### src/rtl/batcharger_ctrl_fsm.sv
// Battery charger sequencer: trickle / constant-current / constant-voltage charge
// with debounced threshold transitions, charge timers and temperature protection.
//
// state   | meaning
// --------+----------------------------------------------
// S_IDLE  | charger off, qualifying enable and battery state
// S_TC    | trickle charge at itc, bounded by TTC_MAX
// S_CC    | constant current at icc
// S_CV    | constant voltage at vpreset, current-limited to icc
// S_DONE  | charge complete, watching for recharge threshold
// S_FAULT | temperature out of window or trickle timeout
module batcharger_ctrl_fsm #(
    parameter int DEB     = 4,
    parameter int TTC_MAX = 500,
    parameter int TCV_MAX = 1000,
    parameter int RECH    = 8
) (
    input  logic       clk,
    input  logic       rst,
    input  logic       en,
    input  logic [7:0] vbat,
    input  logic [7:0] ibat,
    input  logic [7:0] vtemp,
    input  logic [7:0] tempmin,
    input  logic [7:0] tempmax,
    input  logic [7:0] vcutoff,
    input  logic [7:0] vpreset,
    input  logic [7:0] itc,
    input  logic [7:0] icc,
    input  logic [7:0] iend,
    output logic       tc,
    output logic       cc,
    output logic       cv,
    output logic [7:0] idac,
    output logic [7:0] vdac,
    output logic       done,
    output logic       fault
);

    typedef enum logic [2:0] {
        S_IDLE  = 3'd0,
        S_TC    = 3'd1,
        S_CC    = 3'd2,
        S_CV    = 3'd3,
        S_DONE  = 3'd4,
        S_FAULT = 3'd5
    } state_t;

    localparam logic [2:0]  DEB_LAST = 3'(DEB - 1);
    localparam logic [15:0] TTC_LAST = 16'(TTC_MAX - 1);
    localparam logic [15:0] TCV_LAST = 16'(TCV_MAX - 1);
    localparam logic [7:0]  RECH_L   = 8'(RECH);

    state_t      state_q, state_d;
    logic [2:0]  deb_q, deb_d;
    logic [15:0] tmr_q, tmr_d;
    logic        tc_q, tc_d, cc_q, cc_d, cv_q, cv_d, done_q, done_d, fault_q, fault_d;
    logic [7:0]  idac_q, idac_d, vdac_q, vdac_d;

    logic        temp_ok;
    logic [7:0]  rech_thr;
    logic        cond;
    state_t      target;
    logic        timeout;

    always_comb begin
        temp_ok  = (vtemp >= tempmin) && (vtemp <= tempmax);
        rech_thr = (vpreset >= RECH_L) ? (vpreset - RECH_L) : 8'd0;
        cond     = 1'b0;
        target   = state_q;
        timeout  = 1'b0;
        case (state_q)
            S_IDLE: begin
                cond = en;
                if (!temp_ok)              target = S_FAULT;
                else if (vbat < vcutoff)   target = S_TC;
                else if (vbat < vpreset)   target = S_CC;
                else                       target = S_CV;
            end
            S_TC: begin
                cond    = (vbat >= vcutoff);
                target  = S_CC;
                timeout = (tmr_q == TTC_LAST);
            end
            S_CC: begin
                cond   = (vbat >= vpreset);
                target = S_CV;
            end
            S_CV: begin
                cond    = (ibat <= iend);
                target  = S_DONE;
                timeout = (tmr_q == TCV_LAST);
            end
            S_DONE: begin
                cond   = (vbat < rech_thr);
                target = S_CC;
            end
            S_FAULT: begin
                cond   = temp_ok;
                target = S_IDLE;
            end
            default: begin
                cond   = 1'b0;
                target = S_IDLE;
            end
        endcase
    end

    // Timer expiry is undebounced and beats any debounced exit on the same edge.
    always_comb begin
        state_d = state_q;
        if (!en)                                 state_d = S_IDLE;
        else if (!temp_ok && state_q != S_IDLE)  state_d = S_FAULT;
        else if (timeout && state_q == S_TC)     state_d = S_FAULT;
        else if (timeout && state_q == S_CV)     state_d = S_DONE;
        else if (cond && deb_q == DEB_LAST)      state_d = target;

        if (state_d != state_q)  deb_d = 3'd0;
        else if (cond)           deb_d = (deb_q == 3'd7) ? 3'd7 : deb_q + 3'd1;
        else                     deb_d = 3'd0;

        if (state_d != state_q)                    tmr_d = 16'd0;
        else if (state_q == S_TC || state_q == S_CV) tmr_d = tmr_q + 16'd1;
        else                                       tmr_d = 16'd0;
    end

    // Outputs decode the next state so they register on the same edge as it.
    always_comb begin
        tc_d    = 1'b0;
        cc_d    = 1'b0;
        cv_d    = 1'b0;
        done_d  = 1'b0;
        fault_d = 1'b0;
        idac_d  = 8'd0;
        vdac_d  = 8'd0;
        case (state_d)
            S_TC: begin
                tc_d   = 1'b1;
                idac_d = itc;
            end
            S_CC: begin
                cc_d   = 1'b1;
                idac_d = icc;
            end
            S_CV: begin
                cv_d   = 1'b1;
                idac_d = icc;
                vdac_d = vpreset;
            end
            S_DONE:  done_d  = 1'b1;
            S_FAULT: fault_d = 1'b1;
            default: ;
        endcase
    end

    always_ff @(posedge clk) begin
        if (rst) begin
            state_q <= S_IDLE;
            deb_q   <= 3'd0;
            tmr_q   <= 16'd0;
            tc_q    <= 1'b0;
            cc_q    <= 1'b0;
            cv_q    <= 1'b0;
            done_q  <= 1'b0;
            fault_q <= 1'b0;
            idac_q  <= 8'd0;
            vdac_q  <= 8'd0;
        end else begin
            state_q <= state_d;
            deb_q   <= deb_d;
            tmr_q   <= tmr_d;
            tc_q    <= tc_d;
            cc_q    <= cc_d;
            cv_q    <= cv_d;
            done_q  <= done_d;
            fault_q <= fault_d;
            idac_q  <= idac_d;
            vdac_q  <= vdac_d;
        end
    end

    assign tc    = tc_q;
    assign cc    = cc_q;
    assign cv    = cv_q;
    assign done  = done_q;
    assign fault = fault_q;
    assign idac  = idac_q;
    assign vdac  = vdac_q;

endmodule

### config.mk
export PLATFORM = asap7
export DESIGN_NAME = batcharger_ctrl_fsm
export DESIGN_NICKNAME = d
export VERILOG_FILES = /design/src/rtl/batcharger_ctrl_fsm.sv
export SDC_FILE = /design/constraint.sdc
export NUM_CORES = 1
export LEC_CHECK = 0
export BUFFER_PORTS_ARGS = -buffer_cell BUFx4_ASAP7_75t_R
export CORE_UTILIZATION = 45
export CORNER = TC
export DETAILED_ROUTE_END_ITERATION = 6
export PLACE_DENSITY = 0.79
export SKIP_CTS_REPAIR_TIMING = 1
export SLEW_MARGIN = 20
export SYNTH_ARGS = -nofsm -noshare
export SYNTH_HDL_FRONTEND = slang
export SYNTH_SLANG_ARGS = --single-unit
### constraint.sdc
# times in ps, capacitances in fF
create_clock -name clk -period 620 [get_ports clk]
set_input_delay 62 -clock clk [delete_from_list [all_inputs] [get_ports clk]]
set_output_delay 62 -clock clk [all_outputs]
set_load 2 [all_outputs]
==> flow_summary_export.csv, run 1 <==
group,metric,value,unit
finish,final_area,61.53,sq um
synth,syn_avg_cell_area,0.1192,sq um
clocking,numCtsBuffers,5,
global_route,grt_pass1_vias,3929,
die,die-area,155.2,sq um
drt,num_vias,4060,
synth,synth.distinct_cells,41,
flow_run,drv_cap,0,
critical_path,worst-setup-path-type,"reg2reg",
synth,yosys_register_bits,43,
die,io_pins,104,
finish,nets,590,
critical_path,crit_chain,"INVx1 -> AND3x1 -> AND4x1 -> AOI211x1 -> OA21x2 -> OA211x2 -> OR3x1 -> AND5x1",
drt,firstDrtPassIters,4,
critical_path,path_buf_inv,1,
placed_design,dp_hpwl,811.4,microns
sta,slew_headroom,0.5716,
critical_path,cpLargestDelayFamily,"simple AND/OR/NAND/NOR gates",
worst_hold_path,min_path_type,"in2reg",
drt,drc,0,
die,core-area,106.9,sq um
die,row_count,38,
drt,antenna_left,0,
finish,regArea,12.54,sq um
clocking,cts_tree,"done",
finish,fillers,571,
global_route,grt_usage,0.08052,
global_route,grt_first_pass_wirelength,1675,microns
sta,tightest_slew,137.1,ps
critical_path,arrival,540,ps
sta,slew_viol_final,0,
placed_design,numPortBuffers,103,
critical_path,crit_fanout,19,
pwr,p_leak,55.96,nW
drt,viasPerCell,6.952,
critical_path,r2r_cells,8,
sta,final_hold_viol_count,0,
clocking,numClockSinks,43,
pwr,p_per_area,3111,nW/um^2
die,start_util,0.4603,
clocking,clockRootBuffer,"BUFx2",
finish,multi_input_area,31.90,sq um
critical_path,cp-start-kind,"flop",
finish,layoutNonFillerInstCount,584,
worst_hold_path,worstHoldPathCells,2,
critical_path,cp.depth,8,
run_status,status,"finished clean",
synth,synthesis.area,49.22,sq um
synth,syn-num-nets,496,
sta,fin_crit,483.6,ps
pwr,ir_drop,0.002012,V
clocking,clk_latency,57,ps
clocking,cts_max_level,2,
critical_path,crit_slowest_cell,"DFFHQNx1",
synth,yosysWarnings,1,
finish,antenna_cells,0,
drt,wl_per_cell,1.702,microns
critical_path,max_stage_delay,82,ps
drt,drt_iter0_drc,81,
sta,period_share,0.7800,
synth,yosysSeqAreaShare,0.2547,
critical_path,endpoint_kind,"flop",
finish,synthToLayoutAreaGrowth,25.00,%
critical_path,critical_path_required,677,ps
placed_design,place.gp.congestion,0.5561,
sta,clock.fmax,2068,MHz
placed_design,post-place-cells,576,
sta,setup_viol_count_final,0,
global_route,grt_max_degree,22,
clocking,cts.clk_slew.worst_paths,40,ps
die,die_height,12.46,microns
placed_design,place_area,60.49,sq um
sta,grt_setup_unrepaired,"false",
clocking,cts_max_path_buffers,2,
finish,drive_gt1_frac,0.4508,
synth,syn_inst,413,
sta,fin_tns_setup,0,ps
die,dieWidth,12.46,microns
global_route,overflow,0,
sta,skew,5.751,ps
drt,wl,994,microns
-- power breakdown --
group	switching, W	total [W]	internal [W]
clock	0.0000270	0.0000570	0.0000300
sequential	0.000000400	0.0000823	0.0000819
combinational	0.0000217	0.0000521	0.0000303
total	0.0000491	0.000191	0.000142
-- area by class of cell --
type | count | share of cell area
clock buffer | 8 | 0.01682
inverter | 74 | 0.05261
multi-input combinational | 279 | 0.5185
sequential | 43 | 0.2038
tap | 76 | 0.03602
timing repair buffer | 104 | 0.1723
-- registers in the layout, summed over array words and instances (netlist names) --
register  flops
deb_q         3
idac          8
state_q       3
tmr_q        16
cv            1
done          1
fault         1
tc            1
vdac          8
cc            1
-- metrics by stage --
step	hold slack (ps)	worst slack, ps	util	power, W
2_1_floorplan	63.85	193.6	-	0.0001196
3_3_place_gp	74.44	149.9	0.5657	0.0001377
3_5_place_dp	75.82	148.4	0.5657	0.0001382
4_1_cts	21.90	141.5	0.5754	0.0001917
5_1_grt	19.03	113.3	0.5754	0.0001962
6_report	22.38	136.4	0.5754	0.0001914
-- cell usage in the layout (no fill, tap or decap), types with 4 or more instances in the layout --
cell type	netlist	final
INVx1	74	74
AO221x1	4	4
OA211x2	18	18
AOI211x1	4	4
AND2x2	15	15
OA22x2	7	7
OA21x2	18	18
DFFHQNx1	43	43
OR3x1	15	15
AND3x2	6	6
AND3x1	30	30
BUFx4	0	103
XOR2x2	11	11
AND5x1	7	7
AOI21x1	6	6
AO22x1	6	6
NAND2x1	18	18
AO32x1	11	11
MAJx2	5	5
AO21x1	12	12
OR2x2	9	9
OAI21x1	9	9
XNOR2x2	14	14
AND4x1	18	18
NOR2x1	10	10
BUFx2	8	5
AO211x2	4	4
-- path summary, 6_finish.rpt --
kind	slack, ps	endpoint	start
max	136	tmr_q[0]	state_q[0]
min	22	vdac[1]	vpreset[1]
max reg2reg	136	tmr_q[0]	state_q[0]
min reg2reg	76	tmr_q[0]	tmr_q[0]
-- routing by layer --
| layer | track usage | vias to the layer above | wire [microns] |
|---|---|---|---|
| M2 | 0.1820 | 2074 | 371 |
| M5 | 0.03086 | 0 | 45 |
| M3 | 0.1534 | 278 | 449 |
| M6 | 0 | 0 | 0 |
| M7 | 0 | - | 0 |
| M1 | - | 1657 | - |
| M4 | 0.02880 | 51 | 128 |
-- worst register-to-register path, stage delays in order, from the launching register on --
cell and delay, ps:
DFFHQNx1 82, INVx1 78, AND3x1 52, AND4x1 40, AOI211x1 25, OA21x2 46
OA211x2 34, OR3x1 75, AND5x1 52
-- cell families after synthesis --
group	count (synthesis)	synth area share
compound gates	109	0.2817
flops	43	0.2547
simple gates	139	0.2681
fa+ha+maj	5	0.01333
buf+inv	91	0.09716
xor+xnor	26	0.08501
-- synthesized netlist by cell type --
cell / count / area (sq um)
DFFHQNx1: 43 / 12.54
AND3x1: 30 / 2.624
AO32x1: 11 / 1.283
XNOR2x1: 1 / 0.1750
XNOR2x2: 14 / 2.245
AOI22x1: 3 / 0.4374
OA211x2: 18 / 2.100
INVx1: 74 / 3.237
OA31x2: 1 / 0.2187
OR2x2: 9 / 0.7873
OR5x1: 2 / 0.2333
XOR2x2: 11 / 1.764
NAND2x2: 1 / 0.1458
AND2x2: 15 / 1.312
NOR2x2: 2 / 0.2916
AOI21x1: 6 / 0.6998
AO21x1: 12 / 1.050
AND3x4: 1 / 0.2041
OR3x2: 1 / 0.1021
MAJx2: 5 / 0.6561
AO31x2: 1 / 0.2333
OR3x1: 15 / 1.312
NOR3x1: 1 / 0.1604
BUFx6f: 3 / 0.4374
OR4x1: 3 / 0.3062
AOI211x1: 4 / 0.6998
NOR2x1: 10 / 0.8748
AOI221x1: 2 / 0.4082
AND5x1: 7 / 0.8165
BUFx3: 6 / 0.5249
OA21x2: 18 / 1.837
AND3x2: 6 / 0.6124
AO221x1: 4 / 0.5832
AO211x2: 4 / 0.9331
NAND2x1: 18 / 1.575
AND4x1: 18 / 1.837
OA222x2: 3 / 0.5249
AO22x1: 6 / 0.7873
OAI21x1: 9 / 1.050
OA22x2: 7 / 1.021
BUFx2: 8 / 0.5832
No activity file was read; power rests on OpenSTA's default activity.
==> run 2, diff against run 1 <==
PLACE_DENSITY = 0.81   (was 0.79)
clock period = 430 ps   (was 620 ps; I/O delays follow)
==> run 2 against run 1 <==
  * Final area rose by 2.5%
  * Hold slack lost 17 ps
  * Clock skew fell by 0.33 ps
  * Largest power group unchanged
  * Utilization up 1.4 points
  * First-iteration DRC count grew 41%
  * Worst setup slack got worse by 110 ps
  * Critical endpoint is now tmr_q[5]
  * Clock power up 11%
  * Combinational power grew 48%
  * Highest routed layer unchanged
==> flow_summary_export.csv, run 2 (synthesis gave the netlist of run 1 again) <==
group,metric,value,unit
finish,antenna_cells,0,
critical_path,r2r-start,"state_q[2]",
sta,tightest_slew,61.11,ps
drt,drt_iter0_drc,114,
critical_path,critical_path_required,485,ps
sta,period_share,0.9474,
die,core-area,106.9,sq um
drt,wl,1005,microns
clocking,clk_latency,56,ps
sta,fin_tns_setup,0,ps
drt,antenna_left,0,
die,die_height,12.46,microns
flow_run,drv_cap,0,
sta,fin_ws,22.61,ps
critical_path,cp-startpoint,"state_q[2]",
finish,top_register,"tmr_q",
drt,num_vias,4104,
global_route,overflow,0,
sta,slew_headroom,0.8090,
clocking,numClockSinks,43,
critical_path,arrival,463,ps
sta,setup_viol_count_final,0,
pwr,p_leak,59.22,nW
sta,clock.fmax,2455,MHz
run_status,status,"finished clean",
clocking,cts_max_path_buffers,2,
worst_hold_path,min-delay-start,"vpreset[1]",
drt,firstDrtPassIters,4,
clocking,cts.clk_slew.worst_paths,41,ps
sta,slew_viol_final,0,
finish,drive_gt1_frac,0.4716,
finish,largest_reg_flops,16,
die,die-area,155.2,sq um
pwr,p_total,0.0002588,W
critical_path,cp-start-kind,"flop",
global_route,grt_usage,0.08050,
critical_path,max_stage_delay,63,ps
clocking,clockRootBuffer,"BUFx2",
critical_path,worst-setup-path-type,"reg2reg",
finish,mostFrequentLayoutCell,"BUFx4",
pwr,p_per_area,4106,nW/um^2
clocking,cts_max_level,2,
placed_design,numPortBuffers,103,
die,row_count,38,
global_route,grt_first_pass_wirelength,1681,microns
die,start_util,0.4603,
finish,fillers,567,
worst_hold_path,min_path_type,"in2reg",
die,io_pins,104,
critical_path,crit_fanout,21,
drt,drc,0,
sta,final_hold_viol_count,0,
finish,layoutNonFillerInstCount,604,
critical_path,crit_chain,"BUFx3 -> AND3x1 -> INVx1 -> OA22x2 -> OAI21x1 -> AOI211x1 -> OA21x2 -> OR4x1 -> OA211x2 -> BUFx6f -> AND3x2",
placed_design,post-place-cells,596,
clocking,cts_tree,"done",
sta,hold_ws,5.039,ps
global_route,grt_pass1_vias,3976,
critical_path,crit_slowest_cell,"DFFHQNx1",
critical_path,endpoint_kind,"flop",
finish,final_cell_mix,"BUFx4 (103), INVx1 (74), DFFHQNx1 (43), AND3x1 (30), BUFx3 (20)",
sta,fin_crit,407.4,ps
sta,skew,5.418,ps
sta,grt_setup_unrepaired,"false",
clocking,numCtsBuffers,5,
finish,nets,610,
global_route,grt_max_degree,22,
placed_design,detailedPlace.worstSlack,10.88,ps
drt,wl_per_cell,1.664,microns
placed_design,place.gp.congestion,0.5519,
placed_design,dp_hpwl,846,microns
die,dieWidth,12.46,microns
finish,synthToLayoutAreaGrowth,28.08,%
pwr,ir_drop,0.001947,V
drt,viasPerCell,6.795,
## run 2: path summary, 6_finish.rpt
check,end,slack [ps],cells past startpoint
worst max-delay path,tmr_q[5],23,11
worst min-delay path,vdac[1],5,2
worst max register to register,tmr_q[5],23,11
worst min register to register,tmr_q[0],80,2
## run 2: routing by layer
metal  wire (microns)  track usage  vias up
M3                469       0.1592      244
M5                 46      0.02924        0
M7                  0            0        -
M6                  0            0        0
M4                113      0.02565       52
M1                  -            -     1698
M2                375       0.1793     2110
## run 2: area by class of cell
class	count	area (sq um)	share of cell area
Multi-Input combinational cell	279	31.90	0.5060
Sequential cell	43	12.54	0.1989
Timing Repair Buffer	124	12.41	0.1968
Inverter	74	3.237	0.05134
Tap cell	76	2.216	0.03515
Clock buffer	6	0.5686	0.009019
Clock inverter	2	0.1750	0.002775
## run 2: worst max-delay path, delay by kind of cell, from the launching register on
kind | cells | cell delay [ps]
and+or+nand+nor | 3 | 100
DFF | 1 | 63
buffers and inverters | 3 | 85
AOI/OAI and AO/OA | 5 | 150
## run 2: stage by stage
stage               instance area, sq um  utilization
floorplan                          49.22            -
global placement                   62.30       0.5826
detailed placement                 62.30       0.5826
CTS                                63.04       0.5896
global route                       63.04       0.5896
finish                             63.04       0.5896
## run 2: where the power goes
group / total (W) / switching, W / internal (W)
clock: 0.0000630 / 0.0000389 / 0.0000241
combinational: 0.0000772 / 0.0000319 / 0.0000453
sequential: 0.000119 / 0.000000506 / 0.000118
total: 0.000259 / 0.0000713 / 0.000187
